This design was run with a modified .lib file in place of the original IHP SG13G2 PDK's. Gate delays, capacitances and power were changed (see the excerpt below), so these are not the results of the original IHP SG13G2. The PDK's .lef, .gds and wire RC files are unchanged.

<file path="config.mk">
export PLATFORM = ihp-sg13g2
export DESIGN_NAME = divide_result_buffer_flat
export DESIGN_NICKNAME = d
export VERILOG_FILES = /design/src/rtl/divide_result_buffer_if.sv /design/src/rtl/divide_result_buffer.sv /design/src/flat_wrapper.sv
export SDC_FILE = /design/constraint.sdc
export NUM_CORES = 1
export LEC_CHECK = 0
export ABC_AREA = 1
export BUFFER_PORTS_ARGS = -buffer_cell sg13g2_buf_4
export CORE_MARGIN = 22
export CORE_UTILIZATION = 61
export CTS_CLUSTER_DIAMETER = 120
export CTS_CLUSTER_SIZE = 8
export DETAILED_ROUTE_END_ITERATION = 6
export GPL_TIMING_DRIVEN = 0
export LIB_FILES = /design/modified/sg13g2_stdcell_typ_1p20V_25C.lib
export PLACE_DENSITY = 0.88
export SKIP_LAST_GASP = 1
export SLEW_MARGIN = 20
export SYNTH_ARGS = -nofsm -noshare
export SYNTH_HDL_FRONTEND = slang
export SYNTH_SLANG_ARGS = --single-unit
export TNS_END_PERCENT = 50
</file>
<file path="constraint.sdc">
create_clock -name aclk -period 3.6 [get_ports aclk]
set_input_delay 0 -clock aclk [delete_from_list [all_inputs] [get_ports aclk]]
set_output_delay 0 -clock aclk [all_outputs]
set_load 0.05 [all_outputs]
</file>
<file path="src/rtl/divide_result_buffer_if.sv">
// divide_result_buffer_if
//   Stream bundle around the divider result buffer.
//   - s_axis_result_*: divider result stream (no tready, cannot be stalled).
//   - m_axis_*: buffered, rounded quotient stream toward a back-pressurable consumer.
//   Modports:
//   - slave: the buffer's view (consumes results, produces m_axis).
//   - master: the environment's view (produces results, consumes m_axis).
interface divide_result_buffer_if #(
  parameter int IN_W  = 64,
  parameter int OUT_W = 32
);
  logic              s_axis_result_tvalid;
  logic [IN_W-1:0]   s_axis_result_tdata;
  logic              s_axis_result_tuser;
  logic              m_axis_tvalid;
  logic              m_axis_tready;
  logic [OUT_W-1:0]  m_axis_tdata;
  logic [1:0]        m_axis_tuser;

  modport slave (
    input  s_axis_result_tvalid, s_axis_result_tdata, s_axis_result_tuser,
    input  m_axis_tready,
    output m_axis_tvalid, m_axis_tdata, m_axis_tuser
  );

  modport master (
    output s_axis_result_tvalid, s_axis_result_tdata, s_axis_result_tuser,
    output m_axis_tready,
    input  m_axis_tvalid, m_axis_tdata, m_axis_tuser
  );
endinterface

</file>
<file path="src/rtl/divide_result_buffer.sv">
// divide_result_buffer
//   Downstream stage of the fixed-point divider. Rounds (half toward +inf) and
//   saturates the Q(INT_W).(FRAC_W) quotient to a signed Q(OUT_W-OUT_FRAC).OUT_FRAC
//   word, buffers it in a show-ahead FIFO, and tracks credits so the divider only
//   launches a divide when its result is guaranteed a FIFO slot.
// Ports:
//   aclk, areset  clock / asynchronous active-high reset
//   issue         pulse: divider accepted a new operand pair
//   issue_ok      a new issue is allowed this cycle
//   axis          result input stream and buffered output stream (slave modport)
//   overflow_cnt  results dropped on a full FIFO, saturating at 0xFFFF
module divide_result_buffer #(
  parameter int INT_W    = 40,
  parameter int FRAC_W   = 24,
  parameter int OUT_W    = 32,
  parameter int OUT_FRAC = 16,
  parameter int DEPTH    = 16
) (
  input  logic                    aclk,
  input  logic                    areset,
  input  logic                    issue,
  output logic                    issue_ok,
  divide_result_buffer_if.slave   axis,
  output logic [15:0]             overflow_cnt
);

  localparam int IN_W  = INT_W + FRAC_W;
  localparam int EXT_W = IN_W + 1;
  localparam int SH    = FRAC_W - OUT_FRAC;
  localparam int AW    = $clog2(DEPTH);
  localparam int WW    = OUT_W + 2;

  localparam logic signed [EXT_W-1:0] HALF    = EXT_W'(1) << (SH - 1);
  localparam logic signed [EXT_W-1:0] SAT_MAX = {{(EXT_W-OUT_W+1){1'b0}}, {(OUT_W-1){1'b1}}};
  localparam logic signed [EXT_W-1:0] SAT_MIN = ~SAT_MAX;
  localparam logic [OUT_W-1:0]        MAX_WORD = {1'b0, {(OUT_W-1){1'b1}}};
  localparam logic [AW:0]             FULL_CNT = (AW+1)'(DEPTH);
  localparam logic [AW:0]             IF_MAX   = (AW+1)'(2*DEPTH - 1);

  // Round half toward +inf: add half an output LSB, then floor via arithmetic shift.
  // The extra sign bit keeps the addition from overflowing.
  function automatic logic signed [EXT_W-1:0] round_q(input logic [IN_W-1:0] x);
    logic signed [EXT_W-1:0] sum;
    sum = $signed({x[IN_W-1], x}) + HALF;
    return sum >>> SH;
  endfunction

  // Returns {saturated, word}.
  function automatic logic [OUT_W:0] sat_q(input logic signed [EXT_W-1:0] v);
    if (v > SAT_MAX)
      return {1'b1, SAT_MAX[OUT_W-1:0]};
    else if (v < SAT_MIN)
      return {1'b1, SAT_MIN[OUT_W-1:0]};
    return {1'b0, v[OUT_W-1:0]};
  endfunction

  // ---- stage 1: round and register with the divide-by-zero flag ----
  logic signed [EXT_W-1:0] q_p1;
  logic                    dbz_p1;
  logic                    vld_p1;

  always_ff @(posedge aclk or posedge areset) begin
    if (areset) vld_p1 <= 1'b0;
    else        vld_p1 <= axis.s_axis_result_tvalid;
  end

  always_ff @(posedge aclk) begin
    if (axis.s_axis_result_tvalid) begin
      q_p1   <= round_q(axis.s_axis_result_tdata);
      dbz_p1 <= axis.s_axis_result_tuser;
    end
  end

  // ---- stage 2: saturate, form {tuser, data}, write FIFO ----
  logic [OUT_W:0] sat_p2;
  logic [WW-1:0]  word_p2;

  always_comb begin
    sat_p2 = sat_q(q_p1);
    if (dbz_p1) word_p2 = {2'b11, MAX_WORD};
    else        word_p2 = {1'b0, sat_p2[OUT_W], sat_p2[OUT_W-1:0]};
  end

  logic [WW-1:0] mem [DEPTH];
  logic [AW-1:0] wr_ptr, rd_ptr;
  logic [AW:0]   count;
  logic          full, pop, push, drop;

  assign full = (count == FULL_CNT);
  assign pop  = (count != '0) && axis.m_axis_tready;
  // A full FIFO still accepts when the head leaves in the same cycle.
  assign push = vld_p1 && (!full || pop);
  assign drop = vld_p1 && full && !pop;

  always_ff @(posedge aclk) begin
    if (push) mem[wr_ptr] <= word_p2;
  end

  always_ff @(posedge aclk or posedge areset) begin
    if (areset) begin
      wr_ptr       <= '0;
      rd_ptr       <= '0;
      count        <= '0;
      overflow_cnt <= '0;
    end else begin
      if (push) wr_ptr <= wr_ptr + 1'b1;
      if (pop)  rd_ptr <= rd_ptr + 1'b1;
      case ({push, pop})
        2'b10:   count <= count + 1'b1;
        2'b01:   count <= count - 1'b1;
        default: count <= count;
      endcase
      if (drop && overflow_cnt != 16'hFFFF) overflow_cnt <= overflow_cnt + 1'b1;
    end
  end

  // Output gated by occupancy so the unreset storage never reaches the port.
  logic [WW-1:0] head;
  assign head               = mem[rd_ptr];
  assign axis.m_axis_tvalid = (count != '0);
  assign axis.m_axis_tdata  = axis.m_axis_tvalid ? head[OUT_W-1:0] : '0;
  assign axis.m_axis_tuser  = axis.m_axis_tvalid ? head[WW-1:OUT_W] : 2'b00;

  // Credits: divides launched whose result has not yet been captured.
  logic [AW:0]   in_flight;
  logic [AW+2:0] credit_sum;

  always_ff @(posedge aclk or posedge areset) begin
    if (areset) begin
      in_flight <= '0;
    end else if (issue && !axis.s_axis_result_tvalid) begin
      if (in_flight != IF_MAX) in_flight <= in_flight + 1'b1;
    end else if (!issue && axis.s_axis_result_tvalid) begin
      if (in_flight != '0) in_flight <= in_flight - 1'b1;
    end
  end

  // Every in-flight, staged or buffered result owns one FIFO slot.
  assign credit_sum = (AW+3)'(in_flight) + (AW+3)'(vld_p1) + (AW+3)'(count);
  assign issue_ok   = credit_sum < (AW+3)'(DEPTH);

endmodule

</file>
<file path="src/flat_wrapper.sv">
// flat-port wrapper written by rule: the top's interface ports become plain ports
module divide_result_buffer_flat 
#(
  parameter int INT_W    = 40,
  parameter int FRAC_W   = 24,
  parameter int OUT_W    = 32,
  parameter int OUT_FRAC = 16,
  parameter int DEPTH    = 16
)
  (aclk, areset, issue, issue_ok, overflow_cnt, axis_s_axis_result_tvalid, axis_s_axis_result_tdata, axis_s_axis_result_tuser, axis_m_axis_tready, axis_m_axis_tvalid, axis_m_axis_tdata, axis_m_axis_tuser);
  divide_result_buffer_if #(.IN_W(64), .OUT_W(OUT_W)) axis_i ();
  input  logic aclk;
  input  logic areset;
  input  logic issue;
  output logic issue_ok;
  output logic [15:0] overflow_cnt;
  input wire logic [$bits(axis_i.s_axis_result_tvalid)-1:0] axis_s_axis_result_tvalid;
  input wire logic [$bits(axis_i.s_axis_result_tdata)-1:0] axis_s_axis_result_tdata;
  input wire logic [$bits(axis_i.s_axis_result_tuser)-1:0] axis_s_axis_result_tuser;
  input wire logic [$bits(axis_i.m_axis_tready)-1:0] axis_m_axis_tready;
  output wire logic [$bits(axis_i.m_axis_tvalid)-1:0] axis_m_axis_tvalid;
  output wire logic [$bits(axis_i.m_axis_tdata)-1:0] axis_m_axis_tdata;
  output wire logic [$bits(axis_i.m_axis_tuser)-1:0] axis_m_axis_tuser;
  assign axis_i.s_axis_result_tvalid = axis_s_axis_result_tvalid;
  assign axis_i.s_axis_result_tdata = axis_s_axis_result_tdata;
  assign axis_i.s_axis_result_tuser = axis_s_axis_result_tuser;
  assign axis_i.m_axis_tready = axis_m_axis_tready;
  assign axis_m_axis_tvalid = axis_i.m_axis_tvalid;
  assign axis_m_axis_tdata = axis_i.m_axis_tdata;
  assign axis_m_axis_tuser = axis_i.m_axis_tuser;
  divide_result_buffer #(.INT_W(INT_W), .FRAC_W(FRAC_W), .OUT_W(OUT_W), .OUT_FRAC(OUT_FRAC), .DEPTH(DEPTH)) u_core (.aclk(aclk), .areset(areset), .issue(issue), .issue_ok(issue_ok), .axis(axis_i), .overflow_cnt(overflow_cnt));
endmodule
</file>
<file path="ihp-sg13g2_excerpts/config.mk">
# Excerpt of ihp-sg13g2/config.mk
# A value set with ?= is a default, which the design's own settings replace.
export DONT_USE_CELLS += \
sg13g2_lgcp_1 \
sg13g2_sighold \
sg13g2_slgcp_1 \
sg13g2_dfrbp_2
export CORE_MARGIN ?= 17.5
export PLACE_DENSITY ?= 0.65
export MIN_ROUTING_LAYER    ?= Metal2
export MAX_ROUTING_LAYER    ?= Metal5
</file>
<file path="ihp-sg13g2_excerpts/tech.lef">
# Excerpt of ihp-sg13g2/lef/sg13g2_tech.lef
LAYER Metal2
  TYPE ROUTING ;
  DIRECTION VERTICAL ;
  PITCH 0.48 ;
  WIDTH 0.20 ;
END Metal2
LAYER Metal3
  TYPE ROUTING ;
  DIRECTION HORIZONTAL ;
  PITCH 0.42 ;
  WIDTH 0.20 ;
END Metal3
LAYER Metal4
  TYPE ROUTING ;
  DIRECTION VERTICAL ;
  PITCH 0.48 ;
  WIDTH 0.20 ;
END Metal4
LAYER Metal5
  TYPE ROUTING ;
  DIRECTION HORIZONTAL ;
  PITCH 0.42 ;
  WIDTH 0.20 ;
END Metal5
# Excerpt of ihp-sg13g2/lef/sg13g2_stdcell.lef
SITE CoreSite
  CLASS CORE ;
  SIZE 0.48 BY 3.78 ;
END CoreSite
</file>
<file path="ihp-sg13g2_excerpts/setRC.tcl">
# Excerpt of ihp-sg13g2/setRC.tcl
# kohm/um and pF/um, for estimates until the routed wires are extracted.
set_layer_rc -layer Metal2 -resistance 2.53519E-03 -capacitance 1.69121E-04
set_layer_rc -layer Metal3 -resistance 1.54329E-03 -capacitance 1.82832E-04
set_layer_rc -layer Metal4 -resistance 6.31424E-04 -capacitance 1.66454E-04
set_layer_rc -layer Metal5 -resistance 6.84051E-04 -capacitance 8.57431E-05
set_wire_rc -signal -resistance 2.07259E-03 -capacitance 1.73072E-04
set_wire_rc -clock -resistance 2.48603E-03 -capacitance 1.44812E-04
</file>
<file path="ihp-sg13g2_excerpts/modified/cells.lib">
/* modified .lib (not the original values) */
/* Excerpt of the modified library that the flow read. It holds, for a selection of cell families,
   the type with the most instances after synthesis (run 1). Some cells of the worst setup path
   after synthesis (run 1) are included. Some of that path's arcs have their delay table, with only
   the index points near the path's slews and loads. Of an arc's conditions, only those that set its
   delay on the path are kept. Further tables are examples, with their first few index points only.
   Other cells, attributes and tables are omitted. */
/* /design/modified/sg13g2_stdcell_typ_1p20V_25C.lib (modified) */
library (sg13g2_stdcell_typ_1p20V_25C) {
  delay_model : table_lookup;
  capacitive_load_unit (1,pf);
  leakage_power_unit : "1pW";
  time_unit : "1ns";
  voltage_unit : "1V";
  input_threshold_pct_fall : 50;
  input_threshold_pct_rise : 50;
  nom_voltage : 1.2;
  output_threshold_pct_fall : 50;
  output_threshold_pct_rise : 50;
  slew_lower_threshold_pct_fall : 20;
  slew_lower_threshold_pct_rise : 20;
  slew_upper_threshold_pct_fall : 80;
  slew_upper_threshold_pct_rise : 80;
  power_lut_template (POWER_7x7ds1) {
    variable_1 : input_transition_time;
    variable_2 : total_output_net_capacitance;
  }
  lu_table_template (TIMING_DELAY_7x7ds1) {
    variable_1 : input_net_transition;
    variable_2 : total_output_net_capacitance;
  }
  power_lut_template (passive_POWER_7x1ds1) {
    variable_1 : input_transition_time;
  }
  cell (sg13g2_a21o_1) {
    area : 12.7008;
    cell_leakage_power : 303.928;
    pin (X) {
      direction : "output";
      function : "((A1*A2)+B1)";
      timing () {
        related_pin : "A1";
        timing_sense : positive_unate;
        timing_type : combinational;
        cell_rise (TIMING_DELAY_7x7ds1) {
          index_1 ("0.0186, 0.0966");
          index_2 ("0.001, 0.0234");
          values ( \
            "0.149422, 0.280201", \
            "0.21579, 0.346799" \
          );
        }
      }
    }
    pin (A1) {
      direction : "input";
      capacitance : 0.00342415;
    }
    pin (A2) {
      direction : "input";
      capacitance : 0.00353725;
    }
    pin (B1) {
      direction : "input";
      capacitance : 0.00331585;
    }
  }
  cell (sg13g2_and2_1) {
    area : 9.072;
    cell_leakage_power : 295.862;
    pin (X) {
      direction : "output";
      function : "(A*B)";
      timing () {
        related_pin : "A";
        timing_sense : positive_unate;
        timing_type : combinational;
        cell_rise (TIMING_DELAY_7x7ds1) {
          index_1 ("0.0186, 0.0966, 0.174");
          index_2 ("0.001, 0.0234");
          values ( \
            "0.0762421, 0.155344", \
            "0.11326, 0.193482", \
            "0.137553, 0.218724" \
          );
        }
      }
    }
    pin (A) {
      direction : "input";
      capacitance : 0.00274596;
    }
    pin (B) {
      direction : "input";
      capacitance : 0.00273901;
    }
  }
  cell (sg13g2_buf_1) {
    area : 7.2576;
    cell_leakage_power : 177.61;
    pin (X) {
      direction : "output";
      function : "A";
      timing () {
        related_pin : "A";
        timing_sense : positive_unate;
        timing_type : combinational;
        cell_fall (TIMING_DELAY_7x7ds1) {
          index_1 ("0.0186, 0.0966, 0.174");
          index_2 ("0.0234, 0.039");
          values ( \
            "0.151047, 0.199884", \
            "0.19899, 0.247919", \
            "0.22885, 0.277931" \
          );
        }
      }
    }
    pin (A) {
      direction : "input";
      capacitance : 0.00276134;
    }
  }
  cell (sg13g2_dfrbpq_1) {
    area : 48.9888;
    cell_leakage_power : 1046.56;
    pin (Q) {
      direction : "output";
      function : "IQ";
      timing () {
        related_pin : "CLK";
        timing_sense : non_unate;
        timing_type : rising_edge;
        cell_rise (TIMING_DELAY_7x7ds1) {
          index_1 ("0.0186, 0.0966");
          index_2 ("0.039, 0.0648");
          values ( \
            "0.399957, 0.50848", \
            "0.457732, 0.565715" \
          );
        }
      }
    }
    pin (CLK) {
      direction : "input";
      capacitance : 0.00301895;
      internal_power () {
        rise_power (passive_POWER_7x1ds1) {
          index_1 ("0.0186, 0.0966, 0.174");
          values ( \
            "0.0142504, 0.013752, 0.0137861" \
          );
        }
      }
    }
    pin (D) {
      direction : "input";
      capacitance : 0.00154739;
    }
    pin (RESET_B) {
      direction : "input";
      capacitance : 0.00554446;
    }
    ff (IQ,IQN) {
      clear : "RESET_B'";
      clocked_on : "CLK";
      next_state : "D";
    }
  }
  cell (sg13g2_inv_1) {
    area : 5.4432;
    cell_leakage_power : 141.127;
    pin (Y) {
      direction : "output";
      function : "!(A)";
      timing () {
        related_pin : "A";
        timing_sense : negative_unate;
        timing_type : combinational;
        cell_rise (TIMING_DELAY_7x7ds1) {
          index_1 ("0.0186, 0.0966");
          index_2 ("0.001, 0.0234");
          values ( \
            "0.0261172, 0.107819", \
            "0.0505884, 0.161771" \
          );
        }
        cell_fall (TIMING_DELAY_7x7ds1) {
          index_1 ("0.0186, 0.0966, 0.174, 0.3294");
          index_2 ("0.001, 0.0234");
          values ( \
            "0.0252524, 0.0916282", \
            "0.0503989, 0.14967", \
            "0.0640166, 0.192907", \
            "0.0812395, 0.257607" \
          );
        }
      }
    }
    pin (A) {
      direction : "input";
      capacitance : 0.00278143;
    }
  }
  cell (sg13g2_mux2_1) {
    area : 18.144;
    cell_leakage_power : 438.483;
    pin (X) {
      direction : "output";
      function : "(!S*A0)+(S*A1)";
      timing () {
        related_pin : "A0";
        timing_sense : positive_unate;
        timing_type : combinational;
        cell_rise (TIMING_DELAY_7x7ds1) {
          index_1 ("0.0186, 0.0966");
          index_2 ("0.001, 0.0234");
          values ( \
            "0.143861, 0.272455", \
            "0.208528, 0.337729" \
          );
        }
      }
    }
    pin (A0) {
      direction : "input";
      capacitance : 0.00361472;
    }
    pin (A1) {
      direction : "input";
      capacitance : 0.00374999;
    }
    pin (S) {
      direction : "input";
      capacitance : 0.0065654;
    }
  }
  cell (sg13g2_nand2_1) {
    area : 7.2576;
    cell_leakage_power : 123.493;
    pin (Y) {
      direction : "output";
      function : "!(A*B)";
      timing () {
        related_pin : "A";
        timing_sense : negative_unate;
        timing_type : combinational;
        cell_fall (TIMING_DELAY_7x7ds1) {
          index_1 ("0.0186, 0.0966, 0.174, 0.3294, 0.6408");
          index_2 ("0.001, 0.0234");
          values ( \
            "0.0346717, 0.142763", \
            "0.0608709, 0.190439", \
            "0.0756386, 0.231378", \
            "0.0958341, 0.295728", \
            "0.124474, 0.390684" \
          );
        }
      }
      internal_power () {
        related_pin : "B";
        rise_power (POWER_7x7ds1) {
          index_1 ("0.0186, 0.0966");
          index_2 ("0.001, 0.0234, 0.039");
          values ( \
            "0.00143861, 0.00154742, 0.00152922", \
            "0.00132611, 0.00144703, 0.00145086" \
          );
        }
      }
    }
    pin (A) {
      direction : "input";
      capacitance : 0.00354969;
    }
    pin (B) {
      direction : "input";
      capacitance : 0.00366309;
    }
  }
  cell (sg13g2_nor2_1) {
    area : 7.2576;
    cell_leakage_power : 120.239;
    pin (Y) {
      direction : "output";
      function : "!(A+B)";
      timing () {
        related_pin : "A";
        timing_sense : negative_unate;
        timing_type : combinational;
        cell_rise (TIMING_DELAY_7x7ds1) {
          index_1 ("0.0966, 0.174, 0.3294");
          index_2 ("0.001, 0.0234");
          values ( \
            "0.0977598, 0.30402", \
            "0.116917, 0.344482", \
            "0.140365, 0.415656" \
          );
        }
      }
    }
    pin (A) {
      direction : "input";
      capacitance : 0.00301027;
    }
    pin (B) {
      direction : "input";
      capacitance : 0.00288987;
    }
  }
  cell (sg13g2_o21ai_1) {
    area : 9.072;
    cell_leakage_power : 262.145;
    pin (Y) {
      direction : "output";
      function : "!((A1+A2)*B1)";
      timing () {
        related_pin : "A1";
        timing_sense : negative_unate;
        timing_type : combinational;
        cell_rise (TIMING_DELAY_7x7ds1) {
          index_1 ("0.0186, 0.0966, 0.174");
          index_2 ("0.001, 0.0234, 0.039");
          values ( \
            "0.112962, 0.37793, 0.559363", \
            "0.161139, 0.432694, 0.614606", \
            "0.192464, 0.479563, 0.66214" \
          );
        }
      }
      internal_power () {
        related_pin : "B1";
        rise_power (POWER_7x7ds1) {
          index_1 ("0.0186, 0.0966");
          index_2 ("0.001, 0.0234, 0.039");
          values ( \
            "0.00189875, 0.00247455, 0.002466", \
            "0.0017268, 0.00220992, 0.00225361" \
          );
        }
      }
    }
    pin (A1) {
      direction : "input";
      capacitance : 0.00316926;
    }
    pin (A2) {
      direction : "input";
      capacitance : 0.00314016;
    }
    pin (B1) {
      direction : "input";
      capacitance : 0.00301705;
    }
  }
  cell (sg13g2_or4_1) {
    area : 14.5152;
    cell_leakage_power : 209.744;
    pin (X) {
      direction : "output";
      function : "(A+B+C+D)";
      timing () {
        related_pin : "A";
        timing_sense : positive_unate;
        timing_type : combinational;
        cell_rise (TIMING_DELAY_7x7ds1) {
          index_1 ("0.0186, 0.0966");
          index_2 ("0.001, 0.0234");
          values ( \
            "0.0979475, 0.198927", \
            "0.160414, 0.261171" \
          );
        }
      }
    }
    pin (A) {
      direction : "input";
      capacitance : 0.00318306;
    }
    pin (B) {
      direction : "input";
      capacitance : 0.00307149;
    }
    pin (C) {
      direction : "input";
      capacitance : 0.0030312;
    }
    pin (D) {
      direction : "input";
      capacitance : 0.00293022;
    }
  }
  cell (sg13g2_tiehi) {
    area : 7.2576;
    cell_leakage_power : 145.165;
    pin (L_HI) {
      direction : "output";
      function : "1";
    }
  }
  cell (sg13g2_xnor2_1) {
    area : 14.5152;
    cell_leakage_power : 319.418;
    pin (Y) {
      direction : "output";
      function : "!(A^B)";
      timing () {
        related_pin : "B";
        timing_sense : positive_unate;
        timing_type : combinational;
        when : "A";
        cell_rise (TIMING_DELAY_7x7ds1) {
          index_1 ("0.0966, 0.174, 0.3294");
          index_2 ("0.001, 0.0234");
          values ( \
            "0.16053, 0.269859", \
            "0.194686, 0.305446", \
            "0.242933, 0.357688" \
          );
        }
      }
    }
    pin (A) {
      direction : "input";
      capacitance : 0.00640884;
    }
    pin (B) {
      direction : "input";
      capacitance : 0.00580067;
    }
  }
}
</file>
# results with the modified .lib
## The excerpt's cells in the synthesized netlist (run 1)

Cells by type:

| cell type | number | area of all instances (um^2) |
|---|---|---|
| nand2_1 | 911 | 6611.7 |
| dfrbpq_1 | 637 | 31205.9 |
| o21ai_1 | 567 | 5143.8 |
| buf_1 | 276 | 2003.1 |
| inv_1 | 194 | 1056.0 |
| mux2_1 | 74 | 1342.7 |
| xnor2_1 | 42 | 609.6 |
| a21o_1 | 36 | 457.2 |
| nor2_1 | 34 | 246.8 |
| or4_1 | 2 | 29.0 |
| and2_1 | 2 | 18.1 |
| tiehi | 1 | 7.3 |
| other types (21) | 779 | 7571.4 |
| total | 3555 | 56302.5 |

## Worst setup path after synthesis (run 1), arc by arc

No wires, ideal clock.

| start of the path | value |
|---|---|
| kind | reg-to-reg |
| launch clock arrival | 0.0000 ns |

Arc by arc:

| cell type | timing arc | transitions | slew at the input (ns) | load (pF) | cell delay (ns) | arrival at the output (ns) |
|---|---|---|---|---|---|---|
| dfrbpq_1 | CLK to Q | rise to rise | 0.0000 | 0.0639 | 0.4909 | 0.4909 |
| nand2_1 | A to Y | rise to fall | 0.4005 | 0.0091 | 0.1804 | 0.6712 |
| nor2_1 | A to Y | fall to rise | 0.1429 | 0.0074 | 0.1719 | 0.8431 |
| nand2_1 | A to Y | rise to fall | 0.1408 | 0.0027 | 0.0805 | 0.9236 |
| inv_1 | A to Y | fall to rise | 0.0823 | 0.0074 | 0.0764 | 0.9999 |
| nand2_1 | A to Y | rise to fall | 0.0633 | 0.0027 | 0.0590 | 1.0589 |
| inv_1 | A to Y | fall to rise | 0.0823 | 0.0074 | 0.0764 | 1.1352 |
| nand2_1 | A to Y | rise to fall | 0.0633 | 0.0027 | 0.0590 | 1.1942 |
| inv_1 | A to Y | fall to rise | 0.0823 | 0.0074 | 0.0764 | 1.2706 |
| nand2_1 | A to Y | rise to fall | 0.0633 | 0.0027 | 0.0590 | 1.3296 |
| inv_1 | A to Y | fall to rise | 0.0823 | 0.0074 | 0.0764 | 1.4059 |
| nand2_1 | A to Y | rise to fall | 0.0633 | 0.0027 | 0.0590 | 1.4649 |
| [3 not listed] | -- | -- | -- | -- | -- | -- |
| nand2_1 | A to Y | rise to fall | 0.0633 | 0.0027 | 0.0590 | 1.7356 |
| inv_1 | A to Y | fall to rise | 0.0823 | 0.0074 | 0.0764 | 1.8119 |
| nand2_1 | A to Y | rise to fall | 0.0633 | 0.0027 | 0.0590 | 1.8709 |
| inv_1 | A to Y | fall to rise | 0.0823 | 0.0074 | 0.0764 | 1.9473 |
| nand2_1 | A to Y | rise to fall | 0.0633 | 0.0027 | 0.0590 | 2.0062 |
| inv_1 | A to Y | fall to rise | 0.0823 | 0.0110 | 0.0933 | 2.0995 |
| nand3_1 | A to Y | rise to fall | 0.0800 | 0.0035 | 0.0922 | 2.1918 |
| nand2_1 | A to Y | fall to rise | 0.1121 | 0.0182 | 0.1327 | 2.3245 |
| inv_1 | A to Y | rise to fall | 0.1112 | 0.0062 | 0.0774 | 2.4019 |
| buf_1 | A to X | fall to fall | 0.0539 | 0.0350 | 0.2090 | 2.6109 |
| nand2_1 | A to Y | fall to rise | 0.1603 | 0.0058 | 0.0862 | 2.6971 |
| xnor2_1 | B to Y | rise to rise | 0.0980 | 0.0015 | 0.1638 | 2.8609 |

| end of the path | value |
|---|---|
| arrival time | 2.8609 ns |
| data required time | 3.3685 ns |
| setup slack | 0.5076 ns |

# results with the modified .lib
==> Flow_metrics.wiki, run 1 <==
{| class="wikitable"
! Metric !! Value
|-
| Number of buffers created by CTS || 97
|-
| HP Class || input pin to flip-flop
|-
| Ant diodes || 0
|-
| Metal3 routed wirelength || 73700 um
|-
| Crit Reg-Reg Endpoint || u_core.mem[15][24]$_DFFE_PP_
|-
| Number of iterations in the first detailed-routing pass || 5
|-
| Final count of pins violating max slew || 0
|-
| Number of hold violations in the final report || 0
|-
| Largest net degree at the start of global routing || 17
|-
| Post-Layout Inst Area || 0.0714 mm^2
|-
| Clock root buffer master || sg13g2_buf_16
|-
| Register-to-register setup slack || -180 ps
|-
| Most common cell after layout, fill and taps aside || sg13g2_nand2_1
|-
| Critical Path RT || 3960 ps
|-
| All-layer global routing usage || 0.188
|-
| Failing checks || max-fanout violations, negative setup slack
|-
| Global-route track usage on Metal3 || 0.280
|-
| Post-synthesis register bit count || about 640
|-
| Element type at the critical path end || flip-flop
|-
| Die Area || 0.121 mm^2
|-
| Instance count of the mapped netlist || 3555
|-
| Status || finished, violations left
|-
| Metal2 layer usage reported by global route || 0.417
|-
| Combinational family with the most area after synthesis || simple AND/OR/NAND/NOR gates
|-
| Placer congestion estimate || about 0.53
|-
| Fmax || between 200 and 300 MHz
|-
| Top library cells by usage in the layout, fill and taps aside || 905 x sg13g2_nand2_1, 635 x sg13g2_dfrbpq_1, 602 x sg13g2_tiehi
|-
| Remaining Overflow, GRT || 0
|-
| Clock buffer depth || 3
|-
| Total routed wirelength || 185000 um
|-
| Number of H-tree levels || 4
|-
| Metal4 wire len || 35900 um
|-
| Cell depth of the worst min-delay path || 5
|-
| Number of buffers inserted by port buffering || about 110
|-
| Data arrival, critical path || between 4000 and 5000 ps
|-
| Unrepaired setup endpoints after global routing || yes
|-
| Start point of the worst min-delay path || axis_s_axis_result_tdata[13]
|-
| Metal4 capacity usage during global routing || 0.0673
|-
| CTS clk-pin slew, worst paths || ~40 ps
|-
| Crit-path max FO || 4
|-
| Wire length per cell after detailed routing || 38.5 um
|-
| Core box area || between 0.09 and 0.1 mm^2
|-
| Number of global-route vias before repair || approximately 30000
|-
| Time the final worst path needs with I/O delays and setup || approximately 4000 ps
|-
| Drt drc || 0
|-
| Leakage component of the power || 4020 nW
|-
| Post-route ant nets || 0
|-
| XOR/XNOR Fraction of Synth Area || 0.0131
|-
| Post-layout worst setup margin || -368 ps
|-
| Multiplexer share of the synthesized area || 0.0238
|-
| Via count of the routed design || approximately 33000
|-
| Final critical-path share of the clock period || 1.10
|-
| DRT Metal2 WL || 71900 um
|-
| Clk Latency, worst-skew pair || around 550 ps
|-
| Worst Reg2Reg Path Length in Cells || 12
|-
| Number of top-level pins || between 100 and 150
|-
| Worst Setup Path Type || input pin to flip-flop
|-
| TritonCTS clock tree || done
|-
| Antenna violations before repair || 0
|-
| Standard-cell row count || 80
|-
| Final layout net count || around 5000
|-
| Post-synth top flop || sg13g2_dfrbpq_1
|-
| Slew at the pin closest to its max-slew limit || between 700 and 800 ps
|-
| Synthesized-area fraction occupied by ao, oa, aoi and oai cells || 0.100
|-
| Horiz. Die Dim || between 300 and 400 um
|-
| Fraction of final layout cells with drive strength greater than 1 || 0.0854
|-
| Global-route wire length before repair || 251000 um
|-
| Number of unique standard cell types used by synthesis || 33
|-
| Maximum capacitance violations || 0
|-
| Post-synthesis share of cell area spent on and, or, nand and nor gates || 0.251
|-
| Post-layout power || approximately 0.035 W
|-
| Signed area change from the synthesized netlist to the final layout || 26.8%
|-
| Via-to-Cell Ratio || 6.84
|-
| Global routing's busiest layer || Metal2
|-
| Num Clock Sinks || approximately 640
|-
| Combined area of all synthesized cells || around 0.056 mm^2
|-
| Maximum VDD drop || roughly 19000 uV
|-
| Area post-placement || ~0.064 mm^2
|-
| Post-Place Cells || 4525
|-
| Half-perimeter wire length after detailed placement || ~130000 um
|-
| Pwr per Cell Area || 497 mW/mm^2
|-
| Tap cells || 0
|-
| Worst-case clock skew || 21.0 ps
|-
| Startpoint Class || input pin
|-
| Launch instance of the worst register-to-register path || u_core.count[3]$_DFFE_PP0P_
|-
| Max-Slew Margin vs Limit || 0.693
|-
| Non-filler cells, final || approximately 4800
|-
| Syn avg cell area || about 16 um^2
|-
| Hold Worst Slack || 131 ps
|-
| Vert. Die Dim || around 350 um
|-
| Sequential-to-total area share from yosys stat || 0.554
|-
| Hold Path End || u_core.q_p1[5]$_DFFE_PP_
|-
| Setup violation total in the final timing report || 54
|-
| Synth warnings || 1
|-
| Initial Utilization || 0.614
|-
| End-of-flow core utilization || 0.778
|-
| Max-fanout violation count || 1
|-
| Drt first-iter violations || 3982
|}
## sequential cells by signal, summed over array words and instances, names as in the netlist
signal / count
u_core.count: 5
u_core.rd_ptr: 4
u_core.mem: 544
u_core.dbz_p1: 1
u_core.q_p1: 57
u_core.overflow_cnt: 16
u_core.wr_ptr: 4
u_core.vld_p1: 1
u_core.in_flight: 5
## worst max-delay path by stage
stage / startpoint / to / slack [ps] / depth (start not counted)
floorplan: u_core.overflow_cnt[0]$_DFFE_PP0P_ / u_core.overflow_cnt[1]$_DFFE_PP0P_ / 510 / 26
global placement: axis_s_axis_result_tdata[8] / u_core.q_p1[49]$_DFFE_PP_ / -60 / 20
detailed placement: u_core.count[1]$_DFFE_PP0P_ / u_core.mem[0][29]$_DFFE_PP_ / -490 / 13
CTS: u_core.q_p1[34]$_DFFE_PP_ / u_core.mem[4][12]$_DFFE_PP_ / -150 / 12
global route: axis_s_axis_result_tdata[8] / u_core.q_p1[54]$_DFFE_PP_ / -450 / 23
finish: axis_s_axis_result_tdata[8] / u_core.q_p1[54]$_DFFE_PP_ / -370 / 23
## where the power goes
| part | internal [W] | switching [W] |
|---|---|---|
| clock network | 0.00393 | 0.00239 |
| logic | 0.00327 | 0.00692 |
| registers | 0.0177 | 0.00130 |
## synth_stat cells, drive strengths merged (11+ instances only)
master	number	area, um^2
nor2	36	269
o21ai	567	5140
mux2	74	1340
a21o	36	457
nand3	253	2300
nand2b	292	2650
nand4	163	1770
nand2	912	6620
nor2b	14	163
inv	199	1090
xnor2	42	610
buf	283	2120
nor4	11	120
dfrbpq	637	31200
## cells by family after synthesis
kind of cell              count (synthesis)
AOI/OAI and AO/OA                       606
other                                     1
DFF                                     637
muxes                                    74
and+or+nand+nor                        1704
xor gates and xnor gates                 51
buffers and inverters                   482
## area by class of cell
type | instances | area [um^2]
sequential | 637 | 31200
clock buffer | 98 | 4420
multi-input combinational | 2435 | 22000
timing repair buffer | 559 | 6160
tie | 602 | 4370
buffer | 272 | 2150
fill | 3344 | 20400
inverter | 199 | 1110
## timing repair
| item | in CTS | in global routing |
|---|---|---|
| hold endpoints to repair | 62 | 2 |
| gates resized for setup | 99 | 116 |
| setup buffers | 16 | 95 |
| hold buffers | 88 | 3 |
| pin swaps | 8 | 46 |
| endpoints found under the setup margin | 359 | 447 |
## per-layer routing
metal   part of all wire  vias up
Metal1                 -    14100
Metal2              0.39    14800
Metal3              0.40     3545
Metal4              0.19      327
Metal5             0.018        -
## worst max-delay path, stage by stage
cell and delay (ps):
sg13g2_buf_4 110, sg13g2_nand3_1 200, sg13g2_nor2b_2 260, sg13g2_nand4_1 190, sg13g2_buf_4 190, sg13g2_nor2b_2 140, sg13g2_nand4_1 270, sg13g2_buf_2 230
sg13g2_nor3_2 200, sg13g2_nand4_1 320, sg13g2_nor2b_2 190, sg13g2_nand4_1 340, sg13g2_nor2b_2 240, sg13g2_nand4_1 270, sg13g2_nor2b_2 190, sg13g2_buf_1 160
sg13g2_buf_1 110, sg13g2_buf_1 110, sg13g2_buf_1 120, sg13g2_nand4_1 150, sg13g2_nand2_1 110, sg13g2_nand3_1 150, sg13g2_nand2_1 70
## per-stage QoR
stage | setup TNS [ps] | setup WS (ps)
global placement | -512 | -59.6
detailed placement | -77060 | -487
CTS | -3160 | -155
global route | -17690 | -448
floorplan | 0 | 508
finish | -3870 | -368
(Power assumes the default switching activity.)
==> run 2: changes to the inputs <==
CORE_UTILIZATION = 62   (was 61)
CTS_BUF_LIST = sg13g2_buf_8   (was default)
PLACE_DENSITY = 0.89   (was 0.88)
# results with the modified .lib
==> run 2 against run 1 <==
  * The flow still finishes with violations (max-fanout violations, negative setup slack)
  * Combinational power hardly changed
  * Clock power is 38% lower
  * Sequential cell count stayed put
  * Fmax is 8.9% higher
  * Cell area is 3.1% lower
  * Utilization is 0.82 points lower
  * Global-route usage is 0.15 points higher
  * Clock skew is 3.6 ps higher
  * Sequential share of layout area is 1.4 points higher
  * Setup slack better by 330 ps
  * Largest cell class unchanged
  * Highest routed layer unchanged
==> Flow_metrics.wiki, run 2 (synthesis results as in run 1) <==
{| class="wikitable"
! Metric !! Value
|-
| Remaining Overflow, GRT || 0
|-
| Element type at the critical path end || flip-flop
|-
| Largest net degree at the start of global routing || 17
|-
| Biggest register || u_core.mem
|-
| Time the final worst path needs with I/O delays and setup || around 3600 ps
|-
| Failing checks || max-fanout violations, negative setup slack
|-
| Data arrival, critical path || ~4000 ps
|-
| Post-Place Cells || roughly 4500
|-
| Metal4 wire len || approximately 33000 um
|-
| Leakage component of the power || just under 4000 nW
|-
| Number of iterations in the first detailed-routing pass || 5
|-
| Number of H-tree levels || 4
|-
| Critical Path RT || 3990 ps
|-
| Cell chain of the critical path || buf_4, nand3_1, nor2b_2, nand4_1, nor2b_2, nand4_1, buf_4, nor2b_2, nand4_1, buf_4, nor2b_2, nand4_1, buf_4, nor3_2, nand4_1, nor2b_2, nand4_1, nand2_1, dlygate4sd3_1, nand3_1, nand2_1
|-
| Half-perimeter wire length after detailed placement || between 100000 and 150000 um
|-
| Number of buffers created by CTS || 97
|-
| Ant diodes || 0
|-
| Setup violation total in the final timing report || 12
|-
| Drt first-iter violations || between 3000 and 4000
|-
| Final critical-path share of the clock period || 1.01
|-
| Post-layout power || around 0.033 W
|-
| Unrepaired setup endpoints after global routing || yes
|-
| Worst Setup Path Type || input pin to flip-flop
|-
| Standard-cell row count || between 70 and 80
|-
| Hold Worst Slack || roughly 120 ps
|-
| Horiz. Die Dim || 345 um
|-
| Regs by FF count || u_core.mem (544), u_core.q_p1 (57), u_core.overflow_cnt (16)
|-
| Crit-path max FO || 5
|-
| Max-fanout violation count || 1
|-
| Maximum capacitance violations || 0
|-
| Core box area || 0.0899 mm^2
|-
| Wire length per cell after detailed routing || ~37 um
|-
| Drt drc || 0
|-
| Num Clock Sinks || ~640
|-
| Total routed wirelength || 179000 um
|-
| Vert. Die Dim || 345 um
|-
| Final count of pins violating max slew || 0
|-
| Initial Utilization || 0.626
|-
| Number of buffers inserted by port buffering || around 110
|-
| HP Class || input pin to flip-flop
|-
| Via-to-Cell Ratio || a little under 7
|-
| Status || finished, violations left
|-
| Antenna violations before repair || 0
|-
| Placer congestion estimate || between 0.5 and 0.6
|-
| Post-route ant nets || 0
|-
| Setup_tns || -228 ps
|-
| Final layout net count || between 4000 and 5000
|-
| Post-layout worst setup margin || -42.8 ps
|-
| Tap cells || 0
|-
| Clock buffer depth || 3
|-
| Fraction of final layout cells with drive strength greater than 1 || 0.0878
|-
| Max-Slew Margin vs Limit || 0.708
|-
| TritonCTS clock tree || done
|-
| Worst path max stage delay || about 570 ps
|-
| Startpoint Class || input pin
|-
| Clock root buffer master || sg13g2_buf_8
|-
| Worst-case clock skew || ~25 ps
|-
| Number of global-route vias before repair || 29600
|-
| Fmax || 275 MHz
|-
| Metal3 routed wirelength || approximately 74000 um
|-
| Number of hold violations in the final report || 0
|-
| Clk Latency, worst-skew pair || around 600 ps
|-
| Register-to-register setup slack || -40 ps
|-
| Top library cells by usage in the layout, fill and taps aside || 908 x sg13g2_nand2_1, 633 x sg13g2_dfrbpq_1, 602 x sg13g2_tiehi
|-
| Most frequent cell on the critical path || sg13g2_nand4_1
|-
| Via count of the routed design || 32300
|-
| Global-route wire length before repair || around 250000 um
|-
| All-layer global routing usage || 0.189
|-
| CTS clk-pin slew, worst paths || 50 ps
|-
| Number of top-level pins || 122
|-
| Maximum VDD drop || ~13000 uV
|-
| Non-filler cells, final || 4783
|-
| Pwr per Cell Area || approximately 480 mW/mm^2
|-
| Pre-CTS worst setup slack || -501 ps
|-
| Most common cell after layout, fill and taps aside || sg13g2_nand2_1
|-
| Slew at the pin closest to its max-slew limit || approximately 730 ps
|-
| DRT Metal2 WL || 69500 um
|-
| Die Area || 0.119 mm^2
|-
| CP max stage cell || sg13g2_dlygate4sd3_1
|-
| Signed area change from the synthesized netlist to the final layout || 22.9%
|-
| Flip-flop count of the largest register, all copies and words added || about 540
|}
-- run 2: per-stage QoR --
stage / instance area (um^2) / util
detailed placement: 64100 / 0.714
finish: 69200 / 0.770
global route: 69200 / 0.770
global placement: 62300 / 0.693
CTS: 68400 / 0.762
floorplan: 60700 / -
-- run 2: layer usage --
layer,track usage,share of wire,vias to the layer above
Metal1,-,-,14100
Metal2,0.417,0.39,14600
Metal3,0.285,0.41,3400
Metal4,0.0711,0.19,224
Metal5,0.00340,0.013,-
-- run 2: final timing paths --
kind / startpoint / to / cells past startpoint
setup / recovery: axis_s_axis_result_tdata[9] / u_core.q_p1[49]$_DFFE_PP_ / 21
hold / removal: axis_s_axis_result_tvalid / u_core.vld_p1$_DFF_PP0_ / 2
setup reg to reg: u_core.dbz_p1$_DFFE_PP_ / u_core.mem[8][8]$_DFFE_PP_ / 12
hold reg to reg: u_core.mem[5][2]$_DFFE_PP_ / u_core.mem[5][2]$_DFFE_PP_ / 2
max in group asynchronous: areset / u_core.overflow_cnt[0]$_DFFE_PP0P_ / 6
min in group asynchronous: areset / u_core.wr_ptr[2]$_DFFE_PP0P_ / 3
-- run 2: area by class of cell --
| cell class | instances | area (um^2) |
|---|---|---|
| repair buffers | 541 | 6140 |
| flip-flops and latches | 637 | 31200 |
| plain buffers | 271 | 2110 |
| clock buffers | 98 | 2310 |
| inverters | 199 | 1100 |
| fillers | 3421 | 20700 |
| tie cells | 602 | 4370 |
| multi-input cells | 2435 | 21900 |
-- run 2: power by group --
| group | switching (W) | internal [W] | total (W) |
|---|---|---|---|
| Clock | 0.00193 | 0.00200 | 0.00392 |
| Sequential | 0.00126 | 0.0176 | 0.0189 |
| Combinational | 0.00687 | 0.00330 | 0.0102 |
| Total | 0.0100 | 0.0229 | 0.0330 |
-- run 2: critical path, delay by kind of cell --
| family | cells | cell delay [ps] |
|---|---|---|
| simple gates | 16 | 2810 |
| buf+inv | 5 | 1210 |
-- run 2: what timing repair did --
action                     in CTS  in global routing
setup buffers                  22                 58
hold buffers                   94                  0
cloned                          0                  0
gates resized for setup        95                117
setup endpoints to repair     378                473
hold endpoints to repair       68                  0
pin swaps                      10                 42
==> run 3: changes to the inputs <==
ABC_AREA = default   (was 1)
# results with the modified .lib
==> run 3 against run 2 <==
  * The flow still finishes with violations (max-fanout violations, negative setup slack)
  * Wire length decreased by 18%
  * Via count decreased by 17%
  * Clock power about the same
  * Sequential power about the same
  * Utilization decreased by 2.0 points
  * Fmax decreased by 0.24%
  * Sequential share of layout area decreased by 1.0 points
  * Cell area increased by 2.3%
  * Synthesized cell count decreased by 21%
  * Critical path depth decreased by 8
  * Setup slack got worse by 8.6 ps
  * Largest power group unchanged
  * Highest routed layer unchanged
==> Flow_metrics.wiki, run 3 <==
{| class="wikitable"
! Metric !! Value
|-
| Syn avg cell area || 21.0 um^2
|-
| Clk Latency, worst-skew pair || between 600 and 700 ps
|-
| Number of buffers inserted by port buffering || between 90 and 100
|-
| Failing checks || max-fanout violations, negative setup slack
|-
| Leading post-synthesis cells by instance count || 637 x sg13g2_dfrbpq_1, 576 x sg13g2_nand2_1, 535 x sg13g2_o21ai_1
|-
| TritonCTS clock tree || done
|-
| Signed area change from the synthesized netlist to the final layout || 19.8%
|-
| Largest net degree at the start of global routing || 17
|-
| Slew at the pin closest to its max-slew limit || between 800 and 900 ps
|-
| Post-Place Cells || 3742
|-
| Status || finished, violations left
|-
| Number of H-tree levels || 4
|-
| End-of-flow core utilization || 0.750
|-
| Pwr per Cell Area || approximately 460 mW/mm^2
|-
| Via count of the routed design || 26800
|-
| Number of global-route vias before repair || around 26000
|-
| Share of the synthesized area in the top cell type || 0.528
|-
| Number of iterations in the first detailed-routing pass || 5
|-
| Area post-placement || roughly 0.067 mm^2
|-
| Crit-path max FO || 8
|-
| Part of the power in registers || 0.579
|-
| Final critical-path share of the clock period || 1.01
|-
| Post-synthesis register bit count || roughly 640
|-
| Synth warnings || 1
|-
| Worst Reg2Reg Path Length in Cells || 12
|-
| Standard-cell row count || 81
|-
| Element type at the critical path end || flip-flop
|-
| Remaining Overflow, GRT || 0
|-
| Critical Path RT || 4030 ps
|-
| Tap cells || 0
|-
| Start point of the worst min-delay path || axis_s_axis_result_tvalid
|-
| Worst path max stage delay || 570 ps
|-
| Initial Utilization || 0.626
|-
| Die Area || 0.124 mm^2
|-
| Sequential standard cell area || around 0.031 mm^2
|-
| Cell depth of the worst min-delay path || 2
|-
| Drt first-iter violations || between 2000 and 2500
|-
| Wire length per cell after detailed routing || about 37 um
|-
| Sw Share || 0.261
|-
| Startpoint Class || input pin
|-
| Register-to-register setup slack || ~80 ps
|-
| Maximum VDD drop || 12000 uV
|-
| All-layer global routing usage || 0.149
|-
| Total routed wirelength || ~150000 um
|-
| Placer congestion estimate || 0.516
|-
| Unrepaired setup endpoints after global routing || yes
|-
| Hold Worst Slack || 79.4 ps
|-
| Clock buffer depth || 3
|-
| Fill cell total of the finished layout || between 3000 and 4000
|-
| Core box area || between 0.09 and 0.1 mm^2
|-
| Leakage component of the power || roughly 4600 nW
|-
| Post-Layout Inst Area || roughly 0.071 mm^2
|-
| Number of hold violations in the final report || 0
|-
| Internal power || 0.0240 W
|-
| Num Clock Sinks || 637
|-
| Flip-flop count of the largest register, all copies and words added || roughly 540
|-
| Hold Path End || u_core.vld_p1$_DFF_PP0_
|-
| Post-route ant nets || 0
|-
| Post-synth top flop || sg13g2_dfrbpq_1
|-
| Vert. Die Dim || between 300 and 400 um
|-
| Worst Setup Path Type || input pin to flip-flop
|-
| CP max stage cell || sg13g2_dlygate4sd3_1
|-
| Regs by FF count || u_core.mem (544), u_core.q_p1 (57), u_core.overflow_cnt (16)
|-
| Clock root buffer master || sg13g2_buf_8
|-
| Most frequent cell on the critical path || sg13g2_dlygate4sd3_1
|-
| Final count of pins violating max slew || 0
|-
| Power share of the combinational group || 0.301
|-
| Max-Slew Margin vs Limit || 0.679
|-
| Cell chain of the critical path || dlygate4sd3_1, buf_4, nand4_1, buf_2, nor4_2, buf_4, buf_1, nand4_1, buf_2, or4_1, dlygate4sd3_1, nand3_1, dlygate4sd3_1
|-
| Crit Reg-Reg Endpoint || u_core.mem[1][27]$_DFFE_PP_
|-
| Fraction of final layout cells with drive strength greater than 1 || 0.136
|-
| Ant diodes || 0
|-
| CTS clk-pin slew, worst paths || ~50 ps
|-
| Post-layout worst setup margin || -51.4 ps
|-
| Most common cell after layout, fill and taps aside || sg13g2_dfrbpq_1
|-
| Horiz. Die Dim || about 350 um
|-
| Switching power || 0.00850 W
|-
| Half-perimeter wire length after detailed placement || 108000 um
|-
| Top cells by area in the synthesized netlist || sg13g2_dfrbpq_1 53%, sg13g2_mux4_1 11%, sg13g2_o21ai_1 8.2%, sg13g2_nand2_1 7.1%, sg13g2_buf_8 4.7%
|-
| Fmax || 274 MHz
|-
| Time the final worst path needs with I/O delays and setup || between 3000 and 4000 ps
|-
| Biggest register || u_core.mem
|-
| Most frequent cell after synthesis || sg13g2_dfrbpq_1
|-
| Launch instance of the worst register-to-register path || u_core.count[3]$_DFFE_PP0P_
|-
| Antenna violations before repair || 0
|-
| Setup violation total in the final timing report || 1
|-
| Worst-case clock skew || 24.2 ps
|-
| Data arrival, critical path || around 4100 ps
|-
| Drt drc || 0
|-
| Max-fanout violation count || 1
|-
| Number of top-level pins || between 100 and 150
|-
| Global-route wire length before repair || roughly 210000 um
|-
| Final layout net count || between 4000 and 5000
|-
| Number of buffers created by CTS || 97
|-
| Instance count of the mapped netlist || 2815
|-
| Sequential-to-total area share from yosys stat || 0.528
|-
| HP Class || input pin to flip-flop
|-
| Combined area of all synthesized cells || between 0.05 and 0.06 mm^2
|-
| Non-filler cells, final || between 3000 and 4000
|-
| Clock share of power || 0.120
|-
| Number of unique standard cell types used by synthesis || 39
|-
| Via-to-Cell Ratio || between 6 and 7
|-
| Top library cells by usage in the layout, fill and taps aside || 637 x sg13g2_dfrbpq_1, 602 x sg13g2_tiehi, 576 x sg13g2_nand2_1
|-
| Footprint of the multi-input gates || ~0.022 mm^2
|-
| Cell accounting for the most synthesized area || sg13g2_dfrbpq_1
|-
| Maximum capacitance violations || 0
|}
## run 3: area by class of cell
| cell class | instances | area share |
|---|---|---|
| sequential | 637 | 0.441 |
| multi-input combinational | 1811 | 0.304 |
| buffer | 343 | 0.0884 |
| timing repair buffer | 438 | 0.0709 |
| tie | 602 | 0.0617 |
| clock buffer | 98 | 0.0327 |
| inverter | 23 | 0.00177 |
## run 3: cell families after synthesis
group,share of synthesized area
buffers and inverters,0.108
AND/OR/NAND/NOR,0.129
flip-flops,0.528
AO/OA/AOI/OAI,0.102
other,0.000123
multiplexers,0.117
XOR/XNOR,0.0162
## run 3: routing by layer
layer   up-vias  routed length, um  track usage
Metal1    12300                  -            -
Metal2    12700              70500        0.371
Metal3     1821              60200        0.224
Metal4       54              14400       0.0182
Metal5        -                621      0.00108
## run 3: timing repair
action,4_1_cts,5_1_grt
setup buffers,1,13
pin swaps,1,5
hold buffers,98,0
hold endpoints to repair,66,0
gates cloned,0,0
endpoints found under the setup margin,366,198
resized for setup,43,37
## run 3: worst max-delay path: cells and delay by family
kind	cells	cell delay (ps)
buf+inv	8	2880
simple gates	5	1180
## run 3: how the worst max path moves through the flow
stage / startpoint / end / slack, ps / cells past startpoint
after detailed placement: u_core.count[0]$_DFFE_PP0P_ / u_core.mem[2][28]$_DFFE_PP_ / -760 / 14
after CTS: u_core.rd_ptr[0]$_DFFE_PP0P_ / axis_m_axis_tdata[28] / -10 / 9
after global routing: u_core.rd_ptr[1]$_DFFE_PP0P_ / axis_m_axis_tdata[25] / -60 / 8
after global placement: u_core.q_p1[48]$_DFFE_PP_ / u_core.mem[2][12]$_DFFE_PP_ / 740 / 9
final: axis_s_axis_result_tdata[9] / u_core.q_p1[54]$_DFFE_PP_ / -50 / 13
after floorplan: u_core.count[0]$_DFFE_PP0P_ / u_core.mem[12][33]$_DFFE_PP_ / 1330 / 9
## run 3: through the flow
step | total power (W) | setup slack, ps | setup TNS, ps
3_5_place_dp | 0.0284 | -762 | -109470
2_1_floorplan | 0.0252 | 1330 | 0
3_3_place_gp | 0.0276 | 743 | 0
6_report | 0.0325 | -51.4 | -51.4
5_1_grt | 0.0335 | -64.3 | -671
4_1_cts | 0.0322 | -9.71 | -9.71
## run 3: power by group through the flow
stage | logic [W] | registers [W] | clock network, W
after global routing | 0.0104 | 0.0190 | 0.00413
after floorplan | 0.00666 | 0.0185 | 0
after detailed placement | 0.00946 | 0.0189 | 0
final | 0.00978 | 0.0188 | 0.00392
after global placement | 0.00880 | 0.0188 | 0
after CTS | 0.00957 | 0.0188 | 0.00387
